<file path="src/rtl/cube_calc_pkg.sv">
// Shared definitions for the cube calculator: FSM states, default width, latency.
package cube_calc_pkg;

  localparam int unsigned W_DEF = 8;

  typedef enum logic [1:0] {
    IDLE   = 2'd0,
    SQUARE = 2'd1,
    CUBE   = 2'd2,
    DONE   = 2'd3
  } state_t;

  // Edges from acceptance until the result edge (inclusive).
  function automatic int unsigned latency(input int unsigned w);
    return 2 * w + 1;
  endfunction

  localparam int unsigned LATENCY = 2 * W_DEF + 1;

endpackage

</file>
<file path="src/rtl/shift_add_mult.sv">
// Sequential 2W-by-W shift-add multiplier with a 3W-bit accumulator.
module shift_add_mult
  import cube_calc_pkg::*;
#(
  parameter int unsigned W = W_DEF
) (
  input  logic           clk,
  input  logic           rst,
  input  logic           load,
  input  logic           step,
  input  logic [2*W-1:0] a,
  input  logic [W-1:0]   b,
  output logic [3*W-1:0] acc,
  output logic [2*W-1:0] chain
);

  logic [3*W-1:0] mcand;
  logic [W-1:0]   mplier;
  logic [3*W-1:0] sum;

  // Accumulator value after the pending bit; exposed low half lets the
  // caller reload the finished square without spending an extra edge.
  assign sum   = acc + (mplier[0] ? mcand : '0);
  assign chain = sum[2*W-1:0];

  // Operand load or one multiplier bit per step.
  always_ff @(posedge clk) begin
    if (rst) begin
      mcand  <= '0;
      mplier <= '0;
      acc    <= '0;
    end else if (load) begin
      mcand  <= {{W{1'b0}}, a};
      mplier <= b;
      acc    <= '0;
    end else if (step) begin
      acc    <= sum;
      mcand  <= mcand << 1;
      mplier <= mplier >> 1;
    end
  end

endmodule

</file>
<file path="src/rtl/cube_calc.sv">
// Computes x^3 as (x*x)*x by sequencing one shared shift-add multiplier.
module cube_calc
  import cube_calc_pkg::*;
#(
  parameter int unsigned W = W_DEF
) (
  input  logic           clk,
  input  logic           rst,
  input  logic           start,
  input  logic [W-1:0]   x_in,
  output logic [3*W-1:0] y_out,
  output logic           busy_o,
  output logic           done_o
);

  localparam int unsigned CW = $clog2(W + 1);

  state_t         state, state_nxt;
  logic [W-1:0]   x_reg;
  logic [CW-1:0]  cnt, cnt_nxt;
  logic           last;
  logic           m_load, m_step;
  logic [2*W-1:0] m_a;
  logic [W-1:0]   m_b;
  logic [3*W-1:0] m_acc;
  logic [2*W-1:0] m_chain;

  assign last = (cnt == CW'(W - 1));

  shift_add_mult #(.W(W)) u_mult (
    .clk   (clk),
    .rst   (rst),
    .load  (m_load),
    .step  (m_step),
    .a     (m_a),
    .b     (m_b),
    .acc   (m_acc),
    .chain (m_chain)
  );

  // Next-state and multiplier control.
  // The final SQUARE bit is folded into the CUBE reload via m_chain, so
  // each phase spends exactly W edges.
  always_comb begin
    state_nxt = state;
    cnt_nxt   = cnt;
    m_load    = 1'b0;
    m_step    = 1'b0;
    m_a       = '0;
    m_b       = '0;
    case (state)
      IDLE: begin
        if (start) begin
          state_nxt = SQUARE;
          cnt_nxt   = '0;
          m_load    = 1'b1;
          m_a       = {{W{1'b0}}, x_in};
          m_b       = x_in;
        end
      end
      SQUARE: begin
        if (last) begin
          m_load    = 1'b1;
          m_a       = m_chain;
          m_b       = x_reg;
          cnt_nxt   = '0;
          state_nxt = CUBE;
        end else begin
          m_step  = 1'b1;
          cnt_nxt = cnt + CW'(1);
        end
      end
      CUBE: begin
        m_step = 1'b1;
        if (last) begin
          cnt_nxt   = '0;
          state_nxt = DONE;
        end else begin
          cnt_nxt = cnt + CW'(1);
        end
      end
      DONE: begin
        state_nxt = IDLE;
      end
      default: begin
        state_nxt = IDLE;
        cnt_nxt   = '0;
      end
    endcase
  end

  // State register, captured operand and registered outputs.
  always_ff @(posedge clk) begin
    if (rst) begin
      state  <= IDLE;
      cnt    <= '0;
      x_reg  <= '0;
      y_out  <= '0;
      busy_o <= 1'b0;
      done_o <= 1'b0;
    end else begin
      state  <= state_nxt;
      cnt    <= cnt_nxt;
      done_o <= 1'b0;
      if (state == IDLE && start) begin
        x_reg  <= x_in;
        busy_o <= 1'b1;
      end
      if (state == DONE) begin
        y_out  <= m_acc;
        busy_o <= 1'b0;
        done_o <= 1'b1;
      end
    end
  end

endmodule

</file>
<file path="config.mk">
export PLATFORM = ihp-sg13g2
export DESIGN_NAME = cube_calc
export DESIGN_NICKNAME = d
export VERILOG_FILES = /design/src/rtl/cube_calc_pkg.sv /design/src/rtl/shift_add_mult.sv /design/src/rtl/cube_calc.sv
export SDC_FILE = /design/constraint.sdc
export NUM_CORES = 1
export LEC_CHECK = 0
export BUFFER_PORTS_ARGS = -buffer_cell sg13g2_buf_2
export CORE_ASPECT_RATIO = 0.75
export CORE_MARGIN = 22
export CORE_UTILIZATION = 35
export CTS_BUF_LIST = sg13g2_buf_8 sg13g2_buf_16
export CTS_CLUSTER_SIZE = 7
export DETAILED_ROUTE_END_ITERATION = 10
export HOLD_SLACK_MARGIN = 0.12
export PLACE_DENSITY = 0.47
export SKIP_CTS_REPAIR_TIMING = 1
export SLEW_MARGIN = 20
export SYNTH_ARGS = -nofsm -noshare
export SYNTH_HDL_FRONTEND = slang
export SYNTH_SLANG_ARGS = --single-unit
</file>
<file path="constraint.sdc">
create_clock -name clk -period 3 [get_ports clk]
set_input_delay 0.45 -clock clk [delete_from_list [all_inputs] [get_ports clk]]
set_output_delay 0.45 -clock clk [all_outputs]
set_load 0.1 [all_outputs]
</file>
==> results.json, run 1 <==
{
  "placementRows": 40,
  "timing_hold_violations_final": 0,
  "drive_above_1_share_pct": 6.11,
  "hold-path-cell-count": 2,
  "avgSynthCellArea_um2": 14.0,
  "die_area_um2": 48600,
  "drt_first_pass_iters": 4,
  "first_global_vias": 5467,
  "clockBufferDepth": 2,
  "power.clock.fraction_pct": 37.7,
  "antenna_found_initial": 0,
  "power.combinational.fraction_pct": 5.9,
  "powerDensity_nw_per_um2": 254,
  "post_synth_num_cell_types": 29,
  "tap_cells": 0,
  "worst-slew-pin-transition_ns": 0.613,
  "gp_routability_congestion": 0.487,
  "clock.fmax_mhz": 381,
  "slowest_delay_ns": 0.42,
  "floorplan.io_pins": 37,
  "core-area_um2": 30700,
  "worstRegToRegCells": 12,
  "required_ns": 3.17,
  "p_leak_nw": 1170,
  "antenna_cells_inserted": 0,
  "cp_cell_sequence": "and2_2 > a221oi_1 > o21ai_1 > nand4_1 > a221oi_1 > nor4_1 > or4_1 > a22oi_1 > nor3_1 > a221oi_1 > a21o_1 > nand4_1",
  "timing.clock.skew_ns": 0.00403,
  "net-switching-power_mw": 0.551,
  "hold_end": "cnt[2]",
  "total_grt_usage_pct": 6.24,
  "cts_num_sinks": 96,
  "grt_start_max_net_pins": 17,
  "yosysWarnings": 1,
  "cts_buffers": 17,
  "cp_delay_by_family_top": "compound AO/OA/AOI/OAI gates",
  "critical_r2r_launch": "u_mult.acc[0]",
  "synth_area_leader_cell": "sg13g2_dfrbpq_1",
  "htreeDepth": 4,
  "worstSkewPairLatency_ns": 0.30,
  "clock-root-buffer": "sg13g2_buf_8",
  "drcViolationCount": 0,
  "cp-end-kind": "flop",
  "timing_max_transition_violations_final": 0,
  "largest_registers": "u_mult.acc (24), u_mult.mcand (24), y_out (24)",
  "outcome": "complete, but fails checks",
  "grt_first_pass_wirelength_mm": 35.2,
  "worstSetupPathType": "flop to flop",
  "switching_share_pct": 17.3,
  "port_buffers": 36,
  "power.ir.vdd_worst_uv": 2760,
  "worstPathMaxFanout": 5,
  "total_wirelength_mm": 22.4,
  "antenna_violating_nets_post_route": 0,
  "internal_power_mw": 2.63,
  "globalRoute.totalOverflow": 0,
  "cp.buffers_inverters": 0,
  "clkSlewWorstSetupHoldPaths_ns": 0.03,
  "timing.critical_path.mode_cell": "sg13g2_a221oi_1",
  "seq_power_share_pct": 56.4,
  "die_width_um": 247,
  "finish.net_count": 930,
  "synthTopCellsByArea": "sg13g2_dfrbpq_1 43%, sg13g2_nand2_1 6.8%, sg13g2_nor2_1 5.2%",
  "setup_viol": 0,
  "failed_checks": "fanout limit",
  "dpl.hpwl_mm": 17.3,
  "post-route-min-period_ns": 2.63,
  "cpMaxStageDelayCell": "sg13g2_a221oi_1",
  "final_common_cell": "sg13g2_nand2_1",
  "synth-seq-area-share_pct": 43.3,
  "clock_tree_from_tritoncts": "built",
  "worstPathArrival_ns": 2.80,
  "synth-seq-cells": 96,
  "finalCritPeriodShare_pct": 87.6,
  "setup.reg_to_reg.worst_slack_ns": 0.37,
  "relative_slew_slack_pct": 75.6,
  "drv.max_cap_violation_count": 0,
  "synth_top_area_share_pct": 43.3,
  "start_util_pct": 35.4,
  "setup_total_negative_slack_ns": 0,
  "setup.worst_path.start_class": "flop",
  "num_vias": 5408,
  "starting_drc_count_in_detailed_routing": 282,
  "avgRoutedWirePerCell_um": 24.4,
  "syn_area_um2": 10900,
  "post-layout-total-power_mw": 3.18,
  "final_cell_mix": "102 x sg13g2_nand2_1, 96 x sg13g2_dfrbpq_1, 96 x sg13g2_tiehi, 78 x sg13g2_nor2_1, 67 x sg13g2_buf_1",
  "pins_over_their_fanout_limit": 1,
  "worst_r2r_endpoint": "u_mult.acc[23]",
  "areaGrowthSynthToFinish_pct": 15.7,
  "syn-instance-count": 775,
  "die_y_um": 197,
  "tightest_hold_check_type": "flop to flop",
  "rsz0062_at_grt": "no",
  "detail_routed_via_count_per_cell": 5.90,
  "holdCritStartpoint": "cnt[2]"
}
==> cell families after synthesis <==
logic type             share of synthesized area, %
flip-flops                                     43.3
AO/OA/AOI/OAI                                  17.1
buffers and inverters                          7.51
XOR/XNOR                                       6.42
other                                        0.0669
AND/OR/NAND/NOR                                24.9
multiplexers                                  0.669
==> worst min-delay path, delay by kind of cell, from the launching register on <==
family	cells	cell delay [ns]
flip-flops	1	0.18
AO/OA/AOI/OAI	1	0.05
AND/OR/NAND/NOR	1	0.03
==> Yosys cell counts <==
| master | number |
|---|---|
| sg13g2_nand3_1 | 32 |
| sg13g2_buf_4 | 1 |
| sg13g2_xnor2_1 | 33 |
| sg13g2_and2_1 | 17 |
| sg13g2_nor2_1 | 78 |
| sg13g2_and2_2 | 1 |
| sg13g2_or4_1 | 1 |
| sg13g2_and3_1 | 7 |
| sg13g2_nand4_1 | 10 |
| sg13g2_a22oi_1 | 43 |
| sg13g2_nand2_1 | 102 |
| sg13g2_a21oi_1 | 62 |
| sg13g2_nor4_1 | 2 |
| sg13g2_or2_1 | 14 |
| sg13g2_dfrbpq_1 | 96 |
| sg13g2_mux2_1 | 4 |
| sg13g2_nand2b_1 | 9 |
| sg13g2_or3_1 | 3 |
| sg13g2_nand3b_1 | 4 |
| sg13g2_nor2b_1 | 14 |
| sg13g2_tiehi | 1 |
| sg13g2_nor3_1 | 31 |
| sg13g2_inv_1 | 45 |
| sg13g2_a221oi_1 | 19 |
| sg13g2_buf_2 | 10 |
| sg13g2_xor2_1 | 15 |
| sg13g2_o21ai_1 | 47 |
| sg13g2_buf_1 | 64 |
| sg13g2_a21o_1 | 10 |
==> per-layer routing <==
layer,wire [µm],GRT usage (%)
Metal4,331,0
Metal2,11600,14.7
Metal5,0,0
Metal3,10400,10.7
==> layout make-up <==
class,instances,area (µm²)
Clock buffer,17,749
Fill cell,1986,18100
Inverter,45,245
Multi-Input combinational cell,558,5330
Sequential cell,96,4700
Tie cell,96,697
Timing Repair Buffer,105,831
==> through the flow <==
stage	hold slack (ns)	cells	util [%]	instance area, µm²	setup slack (ns)
final	0.292	917	40.9	12600	0.373
after global routing	0.299	917	40.9	12600	0.0413
after CTS	0.295	917	40.9	12600	0.376
after detailed placement	0.288	900	38.5	11800	0.393
after global placement	0.283	900	38.5	11800	0.529
after floorplan	0.268	870	-	11500	0.971
==> power groups by stage <==
stage	registers (mW)	clock network, mW	logic [mW]
final	1.80	1.20	0.189
after global routing	1.80	1.28	0.214
after CTS	1.79	1.24	0.189
after detailed placement	1.81	0	0.189
after global placement	1.81	0	0.188
after floorplan	1.80	0	0.137
==> how the worst max path moves through the flow <==
stage | cells past startpoint | to | slack (ns) | start
4_1_cts | 12 | u_mult.acc[23] | 0.38 | u_mult.acc[0]
5_1_grt | 12 | u_mult.acc[23] | 0.04 | u_mult.acc[1]
6_report | 12 | u_mult.acc[23] | 0.37 | u_mult.acc[0]
3_5_place_dp | 12 | u_mult.acc[23] | 0.39 | u_mult.acc[0]
3_3_place_gp | 12 | u_mult.acc[23] | 0.53 | u_mult.acc[0]
2_1_floorplan | 13 | u_mult.acc[23] | 0.97 | u_mult.acc[0]
Note: power is estimated with default switching activity, not from simulation.
==> run 2, diff against run 1 <==
--- a/config.mk
+++ b/config.mk
@@ -12,6 +12,7 @@
 export CTS_BUF_LIST = sg13g2_buf_8 sg13g2_buf_16
 export CTS_CLUSTER_SIZE = 7
 export DETAILED_ROUTE_END_ITERATION = 10
+export GPL_TIMING_DRIVEN = 0
 export HOLD_SLACK_MARGIN = 0.12
 export PLACE_DENSITY = 0.47
 export SKIP_CTS_REPAIR_TIMING = 1
==> results.json, run 2 (synthesis results as in run 1) <==
{
  "outcome": "complete, but fails checks",
  "failed_checks": "fanout limit",
  "globalRoute.totalOverflow": 0,
  "drt_first_pass_iters": 5,
  "timing_max_transition_violations_final": 0,
  "required_ns": 3.17,
  "total_grt_usage_pct": 7.17,
  "antenna_cells_inserted": 0,
  "powerDensity_nw_per_um2": 248,
  "total_wirelength_mm": 26.0,
  "hold-path-cell-count": 1,
  "worstPathMaxFanout": 8,
  "clockBufferDepth": 2,
  "worstSkewPairLatency_ns": 0.30,
  "wirelength_metal2_mm": 12.7,
  "clock-root-buffer": "sg13g2_buf_8",
  "finish.net_count": 985,
  "drive_above_1_share_pct": 6.58,
  "drv.max_cap_violation_count": 0,
  "hold_end": "cnt[3]",
  "antenna_violating_nets_post_route": 0,
  "relative_slew_slack_pct": 78.5,
  "clock.fmax_mhz": 355,
  "htreeDepth": 4,
  "detail_routed_via_count_per_cell": 5.90,
  "starting_drc_count_in_detailed_routing": 217,
  "grt_first_pass_wirelength_mm": 39.6,
  "num_vias": 5730,
  "timing.clock.skew_ns": 0.00409,
  "setup.reg_to_reg.worst_slack_ns": 0.18,
  "placementRows": 40,
  "clkSlewWorstSetupHoldPaths_ns": 0.03,
  "worst-slew-pin-transition_ns": 0.538,
  "layout.cell_area.non_filler_um2": 13000,
  "dpl-instance-area_um2": 12200,
  "finalCritPeriodShare_pct": 93.9,
  "drcViolationCount": 0,
  "die_width_um": 247,
  "die_area_um2": 48600,
  "setup.worst_path.start_class": "flop",
  "cts_buffers": 17,
  "power.ir.vdd_worst_uv": 7090,
  "gp_routability_congestion": 0.484,
  "routed-wl-metal3_mm": 12.6,
  "avgRoutedWirePerCell_um": 26.7,
  "critical_r2r_launch": "u_mult.mplier[0]",
  "timing_hold_violations_final": 0,
  "post-route-min-period_ns": 2.82,
  "setup_viol": 0,
  "antenna_found_initial": 0,
  "cts_num_sinks": 96,
  "tightest_hold_check_type": "flop to flop",
  "final_common_cell": "sg13g2_buf_1",
  "first_global_vias": 5725,
  "tap_cells": 0,
  "worst_r2r_endpoint": "u_mult.acc[23]",
  "core-area_um2": 30700,
  "port_buffers": 35,
  "grt_start_max_net_pins": 17,
  "start_util_pct": 35.4,
  "cp-end-kind": "flop",
  "p_leak_nw": 1150,
  "floorplan.io_pins": 37,
  "worstRegToRegCells": 16,
  "holdCritStartpoint": "cnt[3]",
  "pins_over_their_fanout_limit": 1,
  "metal4WireLength_um": 620,
  "clock_tree_from_tritoncts": "built",
  "final_cell_mix": "114 x sg13g2_buf_1, 102 x sg13g2_nand2_1, 96 x sg13g2_dfrbpq_1, 96 x sg13g2_tiehi, 78 x sg13g2_nor2_1",
  "rsz0062_at_grt": "no",
  "areaGrowthSynthToFinish_pct": 19.5,
  "setup_total_negative_slack_ns": 0,
  "die_y_um": 197,
  "largest_registers": "u_mult.acc (24), u_mult.mcand (24), y_out (24)",
  "dpl.hpwl_mm": 20.3,
  "worstSetupPathType": "flop to flop",
  "worstPathArrival_ns": 2.98
}
run 2: cell types whose count changed in the layout (fill, tap and decap cells not counted):
cell	previous run	this run
sg13g2_buf_1	67	114
sg13g2_buf_2	38	45
sg13g2_buf_4	0	1
run 2: worst max path at each step:
| stage | start | endpoint | slack, ns |
|---|---|---|---|
| 2_1_floorplan | u_mult.acc[0] | u_mult.acc[23] | 0.97 |
| 3_3_place_gp | u_mult.acc[0] | u_mult.acc[23] | 0.37 |
| 3_5_place_dp | u_mult.mplier[0] | u_mult.acc[23] | 0.29 |
| 4_1_cts | u_mult.mplier[0] | u_mult.acc[23] | 0.26 |
| 5_1_grt | u_mult.mplier[0] | u_mult.acc[23] | 0.02 |
| 6_report | u_mult.mplier[0] | u_mult.acc[23] | 0.18 |
run 2: where the power goes:
group	internal, mW	switching, mW
clock network	0.798	0.399
registers	1.78	0.0128
logic	0.0670	0.159
total	2.64	0.570
run 2: area by class of cell:
class / instances / area [µm²]
Tie cell: 96 / 697
Multi-Input combinational cell: 558 / 5330
Fill cell: 1983 / 17700
Buffer: 75 / 570
Inverter: 45 / 245
Timing Repair Buffer: 85 / 680
Sequential cell: 96 / 4700
Clock buffer: 17 / 749
run 2: per-stage QoR:
stage	setup slack (ns)	instances	power, mW	hold slack, ns	util (%)
finish	0.183	972	3.21	0.289	42.3
CTS	0.265	972	3.24	0.295	42.3
global route	0.0189	972	3.32	0.306	42.3
global placement	0.367	905	2.01	0.284	38.6
floorplan	0.971	870	1.94	0.268	-
detailed placement	0.293	955	2.03	0.284	39.8
run 2: layer usage:
layer | global-route usage (%) | vias up | part of all wire (%)
Metal3 | 12.7 | 128 | 49
Metal1 | - | 2993 | -
Metal5 | 0 | - | 0.11
Metal2 | 16.4 | 2607 | 49
Metal4 | 0 | 2 | 2.4
run 2: worst max-delay path, cell delays in order, from the launching register on:
cell and delay, ns:
sg13g2_dfrbpq_1 0.17, sg13g2_buf_2 0.14, sg13g2_buf_2 0.13, sg13g2_buf_1 0.20
sg13g2_nand4_1 0.15, sg13g2_nand3_1 0.09, sg13g2_nand4_1 0.35, sg13g2_a221oi_1 0.28
sg13g2_buf_2 0.16, sg13g2_o21ai_1 0.10, sg13g2_a21o_1 0.14, sg13g2_buf_4 0.08
sg13g2_a22oi_1 0.10, sg13g2_nor3_1 0.12, sg13g2_a221oi_1 0.21, sg13g2_a21o_1 0.15
sg13g2_nand4_1 0.09
==> run 3, diff against run 2 <==
--- a/config.mk
+++ b/config.mk
@@ -19,4 +19,5 @@
 export SLEW_MARGIN = 20
 export SYNTH_ARGS = -nofsm -noshare
 export SYNTH_HDL_FRONTEND = slang
+export SYNTH_HIERARCHICAL = 1
 export SYNTH_SLANG_ARGS = --single-unit
==> constraint.sdc (replaced) <==
create_clock -name clk -period 3.1 [get_ports clk]
set_input_delay 0.465 -clock clk [delete_from_list [all_inputs] [get_ports clk]]
set_output_delay 0.465 -clock clk [all_outputs]
set_load 0.1 [all_outputs]
==> results.json, run 3 <==
{
  "cp-end-kind": "flop",
  "synth-seq-cells": 96,
  "timing.clock.skew_ns": 0.00351,
  "detail_routed_via_count_per_cell": 5.66,
  "antenna_cells_inserted": 0,
  "post_synth_num_cell_types": 41,
  "worstPathArrival_ns": 2.92,
  "worst-slew-pin-transition_ns": 0.451,
  "drt_first_pass_iters": 4,
  "grt_start_max_net_pins": 17,
  "syn_area_um2": 12300,
  "failed_checks": "fanout limit",
  "cp_delay_by_family_top": "buffers and inverters",
  "outcome": "complete, but fails checks",
  "tightest_hold_check_type": "flop to flop",
  "placementRows": 42,
  "pins_over_their_fanout_limit": 1,
  "synth_flop_cell": "sg13g2_dfrbpq_1",
  "final_common_cell": "sg13g2_nand2_1",
  "rsz0062_at_grt": "no",
  "synthTopCellsByArea": "sg13g2_dfrbpq_1 38%, sg13g2_nand2_1 7.9%, sg13g2_o21ai_1 7.6%",
  "timing_hold_violations_final": 0,
  "htreeDepth": 4,
  "slowest_delay_ns": 0.28,
  "total_wirelength_mm": 28.4,
  "core-area_um2": 34400,
  "clock-root-buffer": "sg13g2_buf_8",
  "gp_routability_congestion": 0.488,
  "floorplan.io_pins": 37,
  "first_global_vias": 6520,
  "die_width_um": 261,
  "timing.critical_path.mode_cell": "sg13g2_buf_1",
  "areaGrowthSynthToFinish_pct": 17.3,
  "finalCritPeriodShare_pct": 88.5,
  "fin_hold_ws_ns": 0.279,
  "total_grt_usage_pct": 7.18,
  "clock.fmax_mhz": 364,
  "start_util_pct": 35.9,
  "synth_top_area_share_pct": 38.2,
  "worstSkewPairLatency_ns": 0.30,
  "drcViolationCount": 0,
  "setup.worst_path.start_class": "flop",
  "groute.layer.metal2.usage_pct": 15.1,
  "synth_area_leader_cell": "sg13g2_dfrbpq_1",
  "die_y_um": 207,
  "num_vias": 6227,
  "port_buffers": 36,
  "cts_num_sinks": 96,
  "relative_slew_slack_pct": 82.0,
  "syn-instance-count": 902,
  "cp.buffers_inverters": 10,
  "timing_max_transition_violations_final": 0,
  "synth-seq-area-share_pct": 38.2,
  "clock_tree_from_tritoncts": "built",
  "grt_first_pass_wirelength_mm": 43.5,
  "drv.max_cap_violation_count": 0,
  "powerDensity_nw_per_um2": 210,
  "dpl.hpwl_mm": 22.3,
  "antenna_found_initial": 0,
  "layout.filler_cells": 2205,
  "synth_most_common_cell": "sg13g2_nand2_1",
  "drive_above_1_share_pct": 9.08,
  "antenna_violating_nets_post_route": 0,
  "grt_use_metal3_pct": 13.7,
  "groute.layer.metal4.usage_pct": 0,
  "largest_registers": "u_mult/acc (24), u_mult/mcand (24), y_out (24)",
  "layout_setup_ws_ns": 0.356,
  "grt_busiest_layer": "Metal2",
  "setup_viol": 0,
  "preCtsSetupSlack_ns": 0.228,
  "cpMaxStageDelayCell": "sg13g2_nand3_1",
  "avgRoutedWirePerCell_um": 25.8,
  "required_ns": 3.27,
  "post-route-min-period_ns": 2.74,
  "yosysWarnings": 4,
  "avgSynthCellArea_um2": 13.7,
  "finish.net_count": 1114,
  "clkSlewWorstSetupHoldPaths_ns": 0.03,
  "clockBufferDepth": 2,
  "worstSetupPathType": "flop to flop",
  "final_cell_mix": "135 x sg13g2_nand2_1, 112 x sg13g2_buf_1, 103 x sg13g2_o21ai_1, 96 x sg13g2_dfrbpq_1, 96 x sg13g2_tiehi",
  "synth_common_cells": "135 x sg13g2_nand2_1, 103 x sg13g2_o21ai_1, 96 x sg13g2_dfrbpq_1, 79 x sg13g2_a21oi_1, 68 x sg13g2_nor2_1",
  "worstPathMaxFanout": 8,
  "cts_buffers": 17,
  "die_area_um2": 53800,
  "starting_drc_count_in_detailed_routing": 224,
  "tap_cells": 0,
  "cp_cell_sequence": "nand3_1 > or3_1 > buf_8 > buf_1 > buf_16 > nand2b_1 > buf_8 > buf_1 > or2_1 > buf_1 > buf_1 > buf_2 > buf_1 > buf_1 > nor2_1",
  "setup_total_negative_slack_ns": 0,
  "p_leak_nw": 1300,
  "globalRoute.totalOverflow": 0,
  "power.ir.vdd_worst_uv": 7300
}
==> run 3: cell families after synthesis <==
group,count (synthesis),synth area share (%)
xor gates and xnor gates,46,5.42
other,2,0.118
muxes,20,2.97
buffers and inverters,154,11.1
DFF,96,38.2
and+or+nand+nor,356,24.1
AOI/OAI and AO/OA,228,18.2
==> run 3: cell type report <==
class                      count  area (µm²)  share of cell area [%]
buffer                        93        1030                    7.11
inverter                      61         334                    2.31
tie                           96         697                    4.82
clock buffer                  17         749                    5.18
sequential                    96        4700                    32.5
timing repair buffer          88         706                    4.88
multi-input combinational    650        6250                    43.2
==> run 3: power by group <==
part	internal (mW)	switching (mW)
Sequential	1.70	0.00664
Combinational	0.0527	0.115
Clock	0.773	0.389
==> run 3: final timing paths <==
check | from | endpoint | slack, ns | depth (start not counted)
setup / recovery | cnt[0] | u_mult/acc[17] | 0.36 | 15
hold / removal | y_out[12] | y_out[12] | 0.28 | 2
setup reg to reg | cnt[0] | u_mult/acc[17] | 0.36 | 15
hold reg to reg | y_out[12] | y_out[12] | 0.28 | 2
==> run 3: per-stage QoR <==
step                      util, %  std cells  area, µm²  power, mW
final                        42.1       1101      14500       3.03
after global routing         42.1       1101      14500       3.14
after CTS                    42.1       1101      14500       3.07
after detailed placement     39.9       1084      13700       1.89
after global placement       38.8       1032      13300       1.87
after floorplan                 -        996      13000       1.82
==> run 3: worst min-delay path: cells and delay by family, from the launching register on <==
family           cells  cell delay [ns]
AO/OA/AOI/OAI        1             0.04
flip-flops           1             0.17
AND/OR/NAND/NOR      1             0.03
==> run 3: per-layer routing <==
metal / wire length, µm / part of all wire, % / up-vias
Metal1: - / - / 3351
Metal2: 12600 / 44 / 2783
Metal4: 664 / 2.3 / 6
Metal5: 11 / 0.039 / -
Metal3: 15100 / 53 / 87
